$ cat src/rtl/whiten_pkg.sv
// Shared types and LFSR helpers for the frame-level data whitener.
package whiten_pkg;

    localparam int unsigned LFSR_W = 16;
    localparam int unsigned TAP_HI = LFSR_W - 1;
    localparam int unsigned TAP_A  = 4;
    localparam int unsigned TAP_B  = 1;
    localparam int unsigned TAP_C  = 0;

    localparam logic [LFSR_W-1:0] SEED_DEFAULT = '1;

    typedef enum logic [1:0] {
        StIdle,
        StHdr,
        StPayload,
        StDrop
    } state_e;

    function automatic logic [LFSR_W-1:0] lfsr_next(input logic [LFSR_W-1:0] cur);
        logic fb;
        fb = cur[TAP_HI] ^ cur[TAP_A] ^ cur[TAP_B] ^ cur[TAP_C];
        return {cur[LFSR_W-2:0], fb};
    endfunction

endpackage

$ cat src/rtl/whiten_lfsr.sv
// Whitening LFSR state with seed load and step; bit0_o reflects a same-cycle load.
module whiten_lfsr
    import whiten_pkg::*;
(
    input  logic              clk,
    input  logic              rst_n,
    input  logic              load_i,
    input  logic              step_i,
    input  logic [LFSR_W-1:0] seed_i,
    output logic              bit0_o
);

    logic [LFSR_W-1:0] lfsr_q, lfsr_d;
    logic [LFSR_W-1:0] seed_eff;
    logic [LFSR_W-1:0] cur;

    // An all-zero seed would lock the LFSR, so it is replaced by all ones.
    always_comb begin
        seed_eff = (seed_i == '0) ? SEED_DEFAULT : seed_i;
        cur      = load_i ? seed_eff : lfsr_q;
        lfsr_d   = step_i ? lfsr_next(cur) : cur;
    end

    assign bit0_o = cur[0];

    always_ff @(posedge clk or negedge rst_n) begin
        if (!rst_n) begin
            lfsr_q <= SEED_DEFAULT;
        end else begin
            lfsr_q <= lfsr_d;
        end
    end

endmodule

$ cat src/rtl/whiten_frame_ctrl.sv
// Frame sequencer: header pass-through, LFSR-whitened payload, length/framing checks.
// Optional WHITEN_BYPASS_EN adds bypass_i to pass payload unwhitened per frame.
module whiten_frame_ctrl #(
    parameter int unsigned W           = 32,
    parameter int unsigned LFSR_W      = 16,
    parameter int unsigned HDR_CNT_W   = 4,
    parameter int unsigned MAX_PAYLOAD = 1024
) (
    input  logic                 clk,
    input  logic                 rst_n,
    input  logic                 s_valid,
    output logic                 s_ready,
    input  logic [W-1:0]         s_data,
    input  logic                 s_sop,
    input  logic                 s_eop,
    input  logic [LFSR_W-1:0]    seed_i,
    input  logic [HDR_CNT_W-1:0] hdr_words_i,
`ifdef WHITEN_BYPASS_EN
    input  logic                 bypass_i,
`endif
    output logic                 m_valid,
    input  logic                 m_ready,
    output logic [W-1:0]         m_data,
    output logic                 m_sop,
    output logic                 m_eop,
    output logic                 err_o,
    output logic [15:0]          frame_cnt_o
);
    import whiten_pkg::*;

    localparam int unsigned   PayW   = $clog2(MAX_PAYLOAD + 1);
    localparam logic [PayW-1:0] MaxPay = PayW'(MAX_PAYLOAD);

    state_e                 state_q, state_d;
    logic [HDR_CNT_W-1:0]   hdr_left_q, hdr_left_d;
    logic [PayW-1:0]        pay_cnt_q, pay_cnt_d;
    logic                   m_valid_q, m_valid_d;
    logic [W-1:0]           m_data_q, m_data_d;
    logic                   m_sop_q, m_sop_d;
    logic                   m_eop_q, m_eop_d;
    logic                   err_q, err_d;
    logic [15:0]            frame_cnt_q, frame_cnt_d;

    logic                   accept;
    logic                   lfsr_load, lfsr_step, lfsr_bit;
    logic                   bypass_now;
    logic                   is_hdr, is_pay;
    logic [HDR_CNT_W-1:0]   hdr_rem;
    logic [PayW-1:0]        pay_base, pay_nxt;

`ifdef WHITEN_BYPASS_EN
    logic bypass_q, bypass_d;
    assign bypass_now = s_sop ? bypass_i : bypass_q;
`else
    assign bypass_now = 1'b0;
`endif

    assign s_ready = !m_valid_q || m_ready;
    assign accept  = s_valid && s_ready;

    whiten_lfsr u_lfsr (
        .clk   (clk),
        .rst_n (rst_n),
        .load_i(lfsr_load),
        .step_i(lfsr_step),
        .seed_i(seed_i),
        .bit0_o(lfsr_bit)
    );

    always_comb begin
        state_d     = state_q;
        hdr_left_d  = hdr_left_q;
        pay_cnt_d   = pay_cnt_q;
        m_valid_d   = m_valid_q && !m_ready;
        m_data_d    = m_data_q;
        m_sop_d     = m_sop_q;
        m_eop_d     = m_eop_q;
        err_d       = 1'b0;
        frame_cnt_d = frame_cnt_q;
        lfsr_load   = 1'b0;
        lfsr_step   = 1'b0;
        is_hdr      = 1'b0;
        is_pay      = 1'b0;
        hdr_rem     = hdr_left_q;
        pay_base    = pay_cnt_q;
        pay_nxt     = pay_cnt_q;
`ifdef WHITEN_BYPASS_EN
        bypass_d    = bypass_q;
`endif

        if (accept) begin
            // Any sop starts a fresh frame; outside IDLE it also abandons the current one.
            if (s_sop) begin
                lfsr_load = 1'b1;
                err_d     = (state_q != StIdle);
`ifdef WHITEN_BYPASS_EN
                bypass_d  = bypass_i;
`endif
                if (hdr_words_i != '0) begin
                    is_hdr  = 1'b1;
                    hdr_rem = hdr_words_i;
                end else begin
                    is_pay   = 1'b1;
                    pay_base = '0;
                end
            end else begin
                unique case (state_q)
                    StIdle:    err_d = 1'b1;
                    StHdr:     is_hdr = 1'b1;
                    StPayload: is_pay = 1'b1;
                    StDrop:    if (s_eop) state_d = StIdle;
                    default:   state_d = StIdle;
                endcase
            end

            if (is_hdr) begin
                m_valid_d = 1'b1;
                m_data_d  = s_data;
                m_sop_d   = s_sop;
                m_eop_d   = s_eop;
                if (s_eop) begin
                    frame_cnt_d = frame_cnt_q + 16'd1;
                    state_d     = StIdle;
                end else if (hdr_rem == HDR_CNT_W'(1)) begin
                    pay_cnt_d = '0;
                    state_d   = StPayload;
                end else begin
                    hdr_left_d = hdr_rem - 1'b1;
                    state_d    = StHdr;
                end
            end

            if (is_pay) begin
                lfsr_step = 1'b1;
                pay_nxt   = pay_base + 1'b1;
                pay_cnt_d = pay_nxt;
                m_valid_d = 1'b1;
                m_data_d  = bypass_now ? s_data : (s_data ^ {W{lfsr_bit}});
                m_sop_d   = s_sop;
                m_eop_d   = s_eop;
                if (s_eop) begin
                    frame_cnt_d = frame_cnt_q + 16'd1;
                    state_d     = StIdle;
                end else if (pay_nxt == MaxPay) begin
                    // Over-long frame: close it here and discard the remainder.
                    m_eop_d     = 1'b1;
                    err_d       = 1'b1;
                    frame_cnt_d = frame_cnt_q + 16'd1;
                    state_d     = StDrop;
                end else begin
                    state_d = StPayload;
                end
            end
        end
    end

    always_ff @(posedge clk or negedge rst_n) begin
        if (!rst_n) begin
            state_q     <= StIdle;
            hdr_left_q  <= '0;
            pay_cnt_q   <= '0;
            m_valid_q   <= 1'b0;
            m_data_q    <= '0;
            m_sop_q     <= 1'b0;
            m_eop_q     <= 1'b0;
            err_q       <= 1'b0;
            frame_cnt_q <= '0;
`ifdef WHITEN_BYPASS_EN
            bypass_q    <= 1'b0;
`endif
        end else begin
            state_q     <= state_d;
            hdr_left_q  <= hdr_left_d;
            pay_cnt_q   <= pay_cnt_d;
            m_valid_q   <= m_valid_d;
            m_data_q    <= m_data_d;
            m_sop_q     <= m_sop_d;
            m_eop_q     <= m_eop_d;
            err_q       <= err_d;
            frame_cnt_q <= frame_cnt_d;
`ifdef WHITEN_BYPASS_EN
            bypass_q    <= bypass_d;
`endif
        end
    end

    assign m_valid     = m_valid_q;
    assign m_data      = m_data_q;
    assign m_sop       = m_sop_q;
    assign m_eop       = m_eop_q;
    assign err_o       = err_q;
    assign frame_cnt_o = frame_cnt_q;

endmodule

$ cat config.mk
export PLATFORM = asap7
export DESIGN_NAME = whiten_frame_ctrl
export DESIGN_NICKNAME = d
export VERILOG_FILES = /design/src/rtl/whiten_pkg.sv /design/src/rtl/whiten_lfsr.sv /design/src/rtl/whiten_frame_ctrl.sv
export SDC_FILE = /design/constraint.sdc
export NUM_CORES = 1
export LEC_CHECK = 0
export BUFFER_PORTS_ARGS = -buffer_cell BUFx2_ASAP7_75t_R
export CAP_MARGIN = 15
export CELL_PAD_IN_SITES_DETAIL_PLACEMENT = 0
export CELL_PAD_IN_SITES_GLOBAL_PLACEMENT = 1
export CORE_AREA = 2.5 2.5 11.9 19.1
export CORNER = WC
export CTS_CLUSTER_DIAMETER = 30
export DETAILED_ROUTE_END_ITERATION = 10
export DIE_AREA = 0 0 14.4 21.6
export PLACE_DENSITY_LB_ADDON = 0.1
export SLEW_MARGIN = 20
export SYNTH_ARGS = -nofsm -noshare
export SYNTH_HDL_FRONTEND = slang
export SYNTH_SLANG_ARGS = --single-unit
$ cat constraint.sdc
# times in ps, capacitances in fF
create_clock -name clk -period 970 [get_ports clk]
set_input_delay 194 -clock clk [delete_from_list [all_inputs] [get_ports clk]]
set_output_delay 194 -clock clk [all_outputs]
set_load 5 [all_outputs]
==> results.md, run 1 <==
* Status: finished, final reports clean
* Final Cycle Share at 0.704
* Layout Nets at 741
* Avg Cell Area, Syn at 0.148 um2
* Peak VDD IR at 1.78 mV
* Die Ht at between 20 and 25 um
* Hold-fix buffers, CTS at 0
* Sw Pwr at ~150 uW
* Simple-Gate Fraction of Synth Area at 0.154
* Tot GR Track Use at 0.0632
* CTS resizes at 0
* Headroom to the max-slew limit at 0.245
* CP required at 1033 ps
* Setup violations, final at 0
* Setup_tns at 0 ps
* Distinct cells, synth at 32
* Cells along the critical path: BUFx2, OR4x1, OR5x1, OA21x2, AO221x2, BUFx6f, XNOR2x2, OA21x2
* CP dominant cell by count: OA21x2
* DP HPWL at around 1300 um
* Worst-Margin Slew at about 240 ps
* Worst Path Max Fanout at 28
* Adder-cell area share of the yosys netlist at 0
* IO Pins at roughly 110
* Largest net degree at the start of global routing at 67
* Drt first-iter violations at 173
* First-pass DRT Iterations at 4
* WL final at between 1500 and 2000 um
* Share of layout cells above drive strength 1 at 0.320
* Vias at ~5100
* Seq/Total Area, Yosys at 0.435
* Cell count of the worst reg-to-reg path at 6
* Area growth syn-to-layout at 20.0%
* Port Buffers at between 100 and 150
* Dpl cells at 790
* Num CTS Buffers at 9
* Fin area at around 90 um2
* # diodes at 0
* CTS tree: done
* Hold path startpoint: m_eop
* Clk buf depth at 2
* Sw frac at 0.403
* Clock Skews at approximately 8.6 ps
* Reg-to-reg startpoint: m_valid
* Finished Layout Cells at just over 800
* CP peak stage delay at around 120 ps
* R2R setup slack at ~350 ps
* DRC at 0
* Post-route ant nets at 0
* Max cap viols at 0
* Worst path slowest cell: AO221x2
* Crit path DAT at ~750 ps
* Total power draw at 376 uW
* Core footprint at 151 um2
* Sequential share of power at 0.396
* Hold crit path type: reg2reg
* Setup crit end kind: flip-flop
* Period minus WS final at approximately 680 ps
* Post-CTS setup buffers at 0
* Vias in the first global route at slightly below 5000
* Hold EP: m_eop
* Static Leak at 776 nW
* Clock network fraction of total power at 0.133
* Final-report max-slew violation count at 0
* Grt total ovfl at 0
* RSZ-0062 raised after global routing: false
* Critical path type: in2reg
* Post-synthesis register bit count at 85
* Post-synthesis xor/xnor area fraction at 0.123
* CTS clk-pin slew, worst paths at between 40 and 50 ps
* Fmax at ~1.5 GHz
* Root Buffer: BUFx4
* Synth warn at 1
* Row cnt at 60
* Largest family of logic cells by synthesized area: compound AO/OA/AOI/OAI gates
* GP Congestion at ~0.54
* Die ar. at about 310 um2
* Worst setup SP type: primary input
* Final hold viol count at 0
* Die W at between 10 and 15 um
* PD cells at ~4200 nW/um2
* Synthesized area at 74.1 um2
* Worst-Skew Late Latency at 96 ps
* CTS sink count at 85
* Gate power share at 0.471
* Cells after Synth at around 500
* Maximum level of the CTS H-tree at 3
* First-pass GRT wire length at around 2600 um
* FF-to-FF End: m_data[8]
* Initial Util at 0.489
* Worst Hold Path Cells at 1
* Placed cell area at a little under 90 um2
* P_int at around 220 uW
* WL/cell at about 2.0 um
* Compound-Gate Fraction of Synth Area at 0.200
* Post-DR vias/cell at between 6 and 7
-- worst max path at each step --
stage | cells after the start | to | from | slack, ps
detailed placement | 8 | m_data[1] | seed_i[13] | 190
global placement | 8 | m_data[1] | seed_i[13] | 196
floorplan | 9 | m_data[2] | seed_i[13] | 369
finish | 8 | m_data[0] | seed_i[13] | 287
CTS | 8 | m_data[1] | seed_i[13] | 293
global route | 7 | m_data[7] | s_sop | 274
-- cell type report --
cell class                      instances  area (um2)
Multi-Input combinational cell        306        35.4
Clock buffer                           12        1.37
Tie cell                               85        3.72
Timing Repair Buffer                  116        8.81
Tap cell                              120        3.50
Sequential cell                        85        32.2
Inverter                               80        3.50
Fill cell                             883        62.5
Clock inverter                          4       0.365
-- power groups by stage --
stage | Sequential, mW | Combinational, mW | Clock [mW]
2_1_floorplan | 0.145 | 0.147 | 0
3_3_place_gp | 0.151 | 0.177 | 0
3_5_place_dp | 0.151 | 0.179 | 0
4_1_cts | 0.149 | 0.179 | 0.0513
5_1_grt | 0.152 | 0.187 | 0.0533
6_report | 0.149 | 0.177 | 0.0501
-- flip-flops by register name (all words and copies together) (netlist names) --
name	cells
m_data	32
frame_cnt_o	16
u_lfsr.lfsr_q	16
pay_cnt_q	11
hdr_left_q	4
state_q	2
err_o	1
m_eop	1
m_sop	1
m_valid	1
-- Yosys cell counts --
cell / number / area, um2
AND2x2: 10 / 0.875
AND3x1: 7 / 0.612
AND5x1: 1 / 0.117
AO21x1: 17 / 1.49
AO221x1: 28 / 4.08
AO22x1: 3 / 0.394
AO32x1: 2 / 0.233
AOI211x1: 1 / 0.175
AOI21x1: 4 / 0.467
BUFx12f: 3 / 0.787
BUFx2: 23 / 1.68
BUFx3: 2 / 0.175
BUFx6f: 2 / 0.292
DFFASRHQNx1: 85 / 32.2
INVx1: 80 / 3.50
NAND2x1: 57 / 4.99
NAND3x1: 1 / 0.160
NOR2x1: 8 / 0.700
NOR3x1: 1 / 0.160
OA211x2: 3 / 0.350
OA21x2: 46 / 4.69
OA31x2: 1 / 0.219
OAI21x1: 22 / 2.57
OAI22x1: 1 / 0.146
OR2x2: 6 / 0.525
OR3x1: 12 / 1.05
OR4x1: 15 / 1.53
OR5x1: 6 / 0.700
TIEHIx1: 1 / 0.0437
XNOR2x1: 33 / 5.77
XNOR2x2: 20 / 3.21
XOR2x2: 1 / 0.160
-- placed cells by master, fill, tap and decap left out, types with 17 or more instances in the layout --
cell / n
AO21x1: 17
AO221x1: 27
BUFx2: 112
DFFASRHQNx1: 85
INVx1: 80
NAND2x1: 57
OA21x2: 46
OAI21x1: 22
TIEHIx1: 85
XNOR2x1: 33
XNOR2x2: 20
-- critical path: cells and delay by family --
kind / cells / cell delay, ps
compound gates: 3 / 241
buf+inv: 2 / 101
xor+xnor: 1 / 55
simple gates: 2 / 143
-- metal layers --
layer	share of wire	wire length, um	up-vias	global-route usage
M3	0.50	817	264	0.130
M1	-	-	1890	-
M5	0.077	125	2	0.0301
M4	0.080	130	79	0.0217
M6	0	0	0	0
M7	0	0	-	0
M2	0.34	556	2884	0.127
-- cell families after synthesis --
group           count (synthesis)
compound gates                128
xor+xnor                       54
buf+inv                       110
flops                          85
other cells                     1
simple gates                  124
-- per-stage QoR --
step,worst slack (ps),hold WS (ps),utilization
6_report,287,82.0,0.587
5_1_grt,274,84.2,0.587
4_1_cts,293,82.4,0.585
3_5_place_dp,190,83.0,0.573
3_3_place_gp,196,82.1,0.573
2_1_floorplan,369,79.2,-
Power figures use the tool's default switching activity.
==> run 2, diff against run 1 <==
--- a/config.mk
+++ b/config.mk
@@ -5,15 +5,16 @@
 export SDC_FILE = /design/constraint.sdc
 export NUM_CORES = 1
 export LEC_CHECK = 0
+export ABC_AREA = 1
 export BUFFER_PORTS_ARGS = -buffer_cell BUFx2_ASAP7_75t_R
 export CAP_MARGIN = 15
 export CELL_PAD_IN_SITES_DETAIL_PLACEMENT = 0
 export CELL_PAD_IN_SITES_GLOBAL_PLACEMENT = 1
-export CORE_AREA = 2.5 2.5 11.9 19.1
+export CORE_AREA = 2.5 2.5 12.6 20.3
 export CORNER = WC
 export CTS_CLUSTER_DIAMETER = 30
 export DETAILED_ROUTE_END_ITERATION = 10
-export DIE_AREA = 0 0 14.4 21.6
+export DIE_AREA = 0 0 15.1 22.8
 export PLACE_DENSITY_LB_ADDON = 0.1
 export SLEW_MARGIN = 20
 export SYNTH_ARGS = -nofsm -noshare
==> constraint.sdc (replaced) <==
# times in ps, capacitances in fF
create_clock -name clk -period 680 [get_ports clk]
set_input_delay 136 -clock clk [delete_from_list [all_inputs] [get_ports clk]]
set_output_delay 136 -clock clk [all_outputs]
set_load 5 [all_outputs]
==> run 2 against run 1 <==
Compared with the run above: synthesized area up 6.1%; final area up 6.9%; global-route usage down 0.21 points; worst setup slack worse by 160 ps; worst hold slack worse by 13 ps; die area up 11%; routed wire length up 5.2%; combinational power up 92%; via count up 1.0%; sequential share of layout area down 2.3 points; clock power up 33%; cell count up 11%; critical path type is now reg2reg.
==> results.md, run 2 <==
* Status: finished, final reports clean (unchanged)
* First-pass DRT Iterations at 4 (unchanged)
* Fmax at 1.81 GHz
* CP peak stage delay at 116 ps (was 124 ps)
* Headroom to the max-slew limit at 0.395 (was 0.245)
* # diodes at 0 (unchanged)
* Largest area contributor in the netlist: DFFASRHQNx1 (unchanged)
* Maximum level of the CTS H-tree at 3 (unchanged)
* Max reg flops at 32 (unchanged)
* Most frequent cell after synthesis: INVx1 (was DFFASRHQNx1)
* Multi-input logic area at 40.1 um2 (was 35.4 um2)
* PD cells at 6580 nW/um2 (was 4230 nW/um2)
* Critical path type: reg2reg (was in2reg)
* Asr flop ratio synth at 1.00 (unchanged)
* Worst setup SP type: flip-flop (was primary input)
* Largest net degree at the start of global routing at 46 (was 67)
* Synthesized area at 78.6 um2 (was 74.1 um2)
* Main area contributors after synthesis: DFFASRHQNx1 41%, NOR2x1 9.2%, XOR2x2 8.6% (was DFFASRHQNx1 44%, XNOR2x1 7.8%, NAND2x1 6.7%)
* Vias in the first global route at 5051 (was 4944)
* Distinct cells, synth at 31 (was 32)
* CTS sink count at 85 (unchanged)
* Static Leak at 831 nW (was 776 nW)
* Largest family of logic cells by synthesized area: simple AND/OR/NAND/NOR gates (was compound AO/OA/AOI/OAI gates)
* Worst Path Max Fanout at 15 (was 28)
* Vias at 5170 (was 5119)
* Hold-fix buffers, CTS at 0 (unchanged)
* Yosys top cell area share at 0.410 (was 0.435)
* CTS resizes at 0 (unchanged)
* Tot GR Track Use at 0.0611 (was 0.0632)
* Primary FF master, synth: DFFASRHQNx1 (unchanged)
* Post-route ant nets at 0 (unchanged)
* Post-CTS setup buffers at 0 (unchanged)
* RSZ-0062 raised after global routing: false (unchanged)
* First-pass GRT wire length at 2710 um (was 2580 um)
* Final-report max-slew violation count at 0 (unchanged)
* Hold crit path type: in2async (was reg2reg)
* Sequential cell area at 32.2 um2 (unchanged)
* Post-DR vias/cell at 5.76 (was 6.34)
* Cells along the critical path: INVx1, AND3x1, NAND3x2, NOR3x1, NAND3x1, AOI21x1, BUFx3, OAI21x1, NAND2x2 (was BUFx2, OR4x1, OR5x1, OA21x2, AO221x2, BUFx6f, XNOR2x2, OA21x2)
* Root Buffer: BUFx4 (unchanged)
* Clock Skews at 8.38 ps (was 8.61 ps)
* Drt first-iter violations at 83 (was 173)
* Clk buf depth at 2 (unchanged)
* Die W at 15.1 um (was 14.4 um)
* Num CTS Buffers at 9 (unchanged)
* Total power draw at 625 uW (was 376 uW)
* Fill count at 961 (was 883)
* Peak VDD IR at 2.16 mV (was 1.78 mV)
* IO Pins at 111 (unchanged)
* Seq/Total Area, Yosys at 0.410 (was 0.435)
* Commonest non-fill, non-tap cell in the layout: BUFx2 (unchanged)
* CTS tree: done (unchanged)
* Grt total ovfl at 0 (unchanged)
* Initial Util at 0.446 (was 0.489)
* Compound-Gate Fraction of Synth Area at 0.190 (was 0.200)
* Final Cycle Share at 0.811
* Final hold viol count at 0 (unchanged)
* Most frequent cells in the layout: 118 x BUFx2, 98 x INVx1, 85 x DFFASRHQNx1, 85 x TIEHIx1, 83 x NOR2x1 (was 112 x BUFx2, 85 x DFFASRHQNx1, 85 x TIEHIx1, 80 x INVx1, 57 x NAND2x1)
* CP required at 747 ps (was 1033 ps)
* Adder-cell area share of the yosys netlist at 0 (unchanged)
* Avg Cell Area, Syn at 0.139 um2 (was 0.148 um2)
* Share of layout cells above drive strength 1 at 0.290 (was 0.320)
* Worst-Skew Late Latency at 97 ps (was 96 ps)
* Post-synth top cells: 98 x INVx1, 85 x DFFASRHQNx1, 83 x NOR2x1 (was 85 x DFFASRHQNx1, 80 x INVx1, 57 x NAND2x1)
* Setup_tns at 0 ps (unchanged)
* Setup violations, final at 0 (unchanged)
* GP Congestion at 0.527 (was 0.542)
* Post-synthesis register bit count at 85 (unchanged)
* Row cnt at 65 (was 60)
* Synth warn at 1 (unchanged)
* CP top delay family: simple AND/OR/NAND/NOR gates (was compound AO/OA/AOI/OAI gates)
* Core footprint at 176 um2 (was 151 um2)
* WL final at 1710 um (was 1630 um)
* Area growth syn-to-layout at 20.9% (was 20.0%)
* Period minus WS final at 551 ps
* Crit path DAT at 618 ps (was 746 ps)
* CP Buf/Inv Count at 2 (unchanged)
* Port Buffers at 110 (unchanged)
* DRC at 0 (unchanged)
* Max cap viols at 0 (unchanged)
* Setup crit end kind: flip-flop (unchanged)
* DP HPWL at 1400 um (was 1270 um)
* Die ar. at 344 um2 (was 311 um2)
* WL/cell at 1.91 um (was 2.02 um)
* Cells after Synth at 566 (was 502)
* Post-synthesis xor/xnor area fraction at 0.105 (was 0.123)
* CTS clk-pin slew, worst paths at 38 ps (was 41 ps)
* Worst-Margin Slew at 194 ps (was 242 ps)
* Layout Nets at 822 (was 741)
* Worst path slowest cell: DFFASRHQNx1 (was AO221x2)
* Simple-Gate Fraction of Synth Area at 0.216 (was 0.154)
* Die Ht at 22.8 um (was 21.6 um)
run 2: cell types whose count changed in the layout (fill, tap and decap cells not counted), moves of 10 or more:
cell,before,now
AO21x1,17,28
AO221x1,27,0
AOI21x1,4,51
INVx1,80,98
NAND2x1,57,40
NOR2x1,8,83
OA21x2,46,8
OAI22x1,1,11
OR4x1,15,0
XNOR2x1,33,0
XNOR2x2,20,4
XOR2x2,1,42
run 2: worst reg2reg max path, delay by kind of cell (launching register included):
kind / cells / stage delay [ps]
AND/OR/NAND/NOR: 5 / 179
flip-flops: 1 / 116
buffers and inverters: 2 / 120
AO/OA/AOI/OAI: 2 / 110
run 2: path summary, 6_finish.rpt:
path / startpoint / endpoint / slack, ps / depth (start not counted)
worst max-delay path: pay_cnt_q[0] / frame_cnt_o[9] / 129 / 9
worst min-delay path: rst_n / m_data[8] / 69 / 1
worst max register to register: pay_cnt_q[0] / frame_cnt_o[9] / 129 / 9
worst min register to register: pay_cnt_q[8] / pay_cnt_q[8] / 81 / 1
max in group asynchronous: rst_n / m_data[24] / 436 / 2
min in group clk: s_data[6] / m_data[6] / 69 / 3
run 2: through the flow:
stage	hold WS [ps]	instances	util	worst slack [ps]	cell area, um2
floorplan	78.2	650	-	157	82.3
global placement	81.0	883	0.530	41.1	93.5
detailed placement	82.5	883	0.530	30.1	93.5
CTS	65.0	898	0.539	128	95.0
global route	60.6	898	0.539	110	95.0
finish	69.0	898	0.539	129	95.0
run 2: metal layers:
metal	vias up	global-route usage	wire, um
M1	2063	-	-
M2	2838	0.118	583
M3	201	0.128	888
M4	68	0.0218	138
M5	0	0.0286	102
M6	0	0	0
M7	-	0	0
run 2: cells by family (layout without fill, tap and decap cells):
logic type                after synthesis  count (layout)
DFF                                    85              85
and+or+nand+nor                       177             177
other                                   1              85
AOI/OAI and AO/OA                     131             131
xor gates and xnor gates               51              51
buffers and inverters                 121             239
run 2: final cells by class:
class,instances,share of cell area
flip-flops and latches,85,0.339
multi-input cells,359,0.422
inverters,100,0.0464
clock buffers,10,0.0115
well taps,130,0.0399
repair buffers,124,0.0969
clock inverters,5,0.00460
tie cells,85,0.0391
run 2: power breakdown:
part / total, mW / leakage (nW) / switching (mW) / internal [mW]
clock: 0.0667 / 25.2 / 0.0411 / 0.0256
combinational: 0.340 / 595 / 0.208 / 0.131
sequential: 0.218 / 210 / 0.0276 / 0.190
==> run 3, diff against run 2 <==
--- a/config.mk
+++ b/config.mk
@@ -5,16 +5,16 @@
 export SDC_FILE = /design/constraint.sdc
 export NUM_CORES = 1
 export LEC_CHECK = 0
-export ABC_AREA = 1
+export ABC_AREA = 0
 export BUFFER_PORTS_ARGS = -buffer_cell BUFx2_ASAP7_75t_R
 export CAP_MARGIN = 15
 export CELL_PAD_IN_SITES_DETAIL_PLACEMENT = 0
 export CELL_PAD_IN_SITES_GLOBAL_PLACEMENT = 1
-export CORE_AREA = 2.5 2.5 12.6 20.3
+export CORE_AREA = 2.5 2.5 12.3 19.8
 export CORNER = WC
 export CTS_CLUSTER_DIAMETER = 30
 export DETAILED_ROUTE_END_ITERATION = 10
-export DIE_AREA = 0 0 15.1 22.8
+export DIE_AREA = 0 0 14.8 22.3
 export PLACE_DENSITY_LB_ADDON = 0.1
 export SLEW_MARGIN = 20
 export SYNTH_ARGS = -nofsm -noshare
==> constraint.sdc (replaced) <==
# times in ps, capacitances in fF
create_clock -name clk -period 580 [get_ports clk]
set_input_delay 116 -clock clk [delete_from_list [all_inputs] [get_ports clk]]
set_output_delay 116 -clock clk [all_outputs]
set_load 5 [all_outputs]
==> run 3 against run 2 <==
Compared with the run above: first-iteration DRC count is 46% higher; die area fell by 4.1%; flip-flop and latch count did not move; non-clock buffer count increased by 10; power rose by 2.0%; cell count decreased by 7.3%; fmax grew 5.3%; routed wire length decreased by 2.6%; register-to-register slack got worse by 72 ps; final area decreased by 4.8%; critical endpoint is now frame_cnt_o[6]; largest power group unchanged.
==> results.md, run 3 (synthesized netlist as in run 1, its figures left out) <==
* Critical Path Source: m_valid (was pay_cnt_q[0])
* Vias in the first global route at 4992 (was 5051)
* WL final at 1670 um (was 1710 um)
* First-pass DRT Iterations at 4 (unchanged)
* Row cnt at 63 (was 65)
* First-pass GRT wire length at 2630 um (was 2710 um)
* Hold crit path type: in2async (unchanged)
* WHS at 31.0 ps (was 69.0 ps)
* Most frequent cells in the layout: 128 x BUFx2, 85 x DFFASRHQNx1, 85 x TIEHIx1, 80 x INVx1, 57 x NAND2x1 (was 118 x BUFx2, 98 x INVx1, 85 x DFFASRHQNx1, 85 x TIEHIx1, 83 x NOR2x1)
* Reg-to-reg startpoint: m_valid (was pay_cnt_q[0])
* Clock Skews at 7.57 ps (was 8.38 ps)
* Setup crit end kind: flip-flop (unchanged)
* CTS sink count at 85 (unchanged)
* RSZ-0062 raised after global routing: false (unchanged)
* Maximum level of the CTS H-tree at 3 (unchanged)
* Final hold viol count at 0 (unchanged)
* Max cap viols at 0 (unchanged)
* CP required at 647 ps (was 747 ps)
* Port Buffers at 110 (unchanged)
* Drt first-iter violations at 121 (was 83)
* DP HPWL at 1310 um (was 1400 um)
* CP top delay family: simple AND/OR/NAND/NOR gates (unchanged)
* Commonest non-fill, non-tap cell in the layout: BUFx2 (unchanged)
* Hold-fix buffers, CTS at 0 (unchanged)
* Period minus WS final at 524 ps (was 551 ps)
* Vias at 5157 (was 5170)
* Setup_tns at 0 ps (unchanged)
* Largest net degree at the start of global routing at 61 (was 46)
* Peak VDD IR at 3.97 mV (was 2.16 mV)
* Fmax at 1.91 GHz (was 1.81 GHz)
* Layout Nets at 759 (was 822)
* Static Leak at 802 nW (was 831 nW)
* Initial Util at 0.448 (was 0.446)
* Die Ht at 22.3 um (was 22.8 um)
* Setup violations, final at 0 (unchanged)
* WL/cell at 2.01 um (was 1.91 um)
* Worst Path Max Fanout at 8 (was 15)
* Die ar. at 330 um2 (was 344 um2)
* IO Pins at 111 (unchanged)
* Final Cycle Share at 0.903 (was 0.811)
* M2 WL at 575 um (was 583 um)
* M4 routed WL at 162 um (was 138 um)
* CP Buf/Inv Count at 1 (was 2)
* Num CTS Buffers at 9 (unchanged)
* CTS resizes at 0 (unchanged)
* Post-layout util at 0.547 (was 0.539)
* CTS clk-pin slew, worst paths at 39 ps (was 38 ps)
* Crit path DAT at 591 ps (was 618 ps)
* DRC at 0 (unchanged)
* M3 wire length at 848 um (was 888 um)
* Cells along the critical path: OAI21x1, OR4x1, OR4x1, AO21x1, BUFx2, OR3x1, XNOR2x2 (was INVx1, AND3x1, NAND3x2, NOR3x1, NAND3x1, AOI21x1, BUFx3, OAI21x1, NAND2x2)
* Post-route ant nets at 0 (unchanged)
* Die W at 14.8 um (was 15.1 um)
* Max reg flops at 32 (unchanged)
* Worst path slowest cell: DFFASRHQNx1 (unchanged)
* Status: finished, final reports clean (unchanged)
* CP dominant cell by count: OR4x1
* # diodes at 0 (unchanged)
* Worst-Margin Slew at 180 ps (was 194 ps)
* CP peak stage delay at 115 ps (was 116 ps)
* Area growth syn-to-layout at 22.1% (was 20.9%)
* PD cells at 7050 nW/um2 (was 6580 nW/um2)
* Worst-Skew Late Latency at 95 ps (was 97 ps)
* Grt total ovfl at 0 (unchanged)
* Tot GR Track Use at 0.0616 (was 0.0611)
* Headroom to the max-slew limit at 0.436 (was 0.395)
* Share of layout cells above drive strength 1 at 0.337 (was 0.290)
* CTS tree: done (unchanged)
* Root Buffer: BUFx4 (unchanged)
* Post-DR vias/cell at 6.20 (was 5.76)
* Critical path type: reg2reg (unchanged)
* R2R setup slack at 56 ps (was 129 ps)
* Post-CTS setup buffers at 0 (unchanged)
* Core footprint at 165 um2 (was 176 um2)
* Clk buf depth at 2 (unchanged)
* Worst setup SP type: flip-flop (unchanged)
* Final-report max-slew violation count at 0 (unchanged)
* GP Congestion at 0.537 (was 0.527)
==> run 3: power by group <==
part | total, mW | switching (mW) | leakage (nW) | internal, mW
clock | 0.0855 | 0.0482 | 29.9 | 0.0373
combinational | 0.308 | 0.169 | 563 | 0.139
sequential | 0.244 | 0.0401 | 208 | 0.204
==> run 3: layer usage <==
metal	GRT usage	vias up	share of wire
M4	0.0239	67	0.097
M2	0.123	2900	0.34
M3	0.127	258	0.51
M5	0.0249	2	0.049
M6	0	0	0
M7	0	-	0
M1	-	1930	-
==> run 3: per-stage QoR <==
stage	total power [mW]	area (um2)	std cells	setup slack [ps]
finish	0.638	90.5	832	56.1
global route	0.664	90.5	832	38.2
CTS	0.644	90.5	832	53.1
detailed placement	0.559	88.7	816	13.7
global placement	0.555	88.7	816	19.5
floorplan	0.488	77.7	586	57.2
==> run 3: path summary, 6_finish.rpt <==
path | end | cells past startpoint
max in group asynchronous | m_data[21] | 2
hold / removal | m_data[6] | 1
min in group clk | m_data[10] | 3
hold reg to reg | m_eop | 1
setup / recovery | frame_cnt_o[6] | 7
setup reg to reg | frame_cnt_o[6] | 7
==> run 3: cell type report <==
cell class	instances	area [um2]
Fill cell	958	74.9
Multi-Input combinational cell	306	35.4
Sequential cell	85	32.2
Timing Repair Buffer	134	10.2
Tie cell	85	3.72
Tap cell	126	3.67
Inverter	80	3.50
Clock buffer	12	1.40
Clock inverter	4	0.350
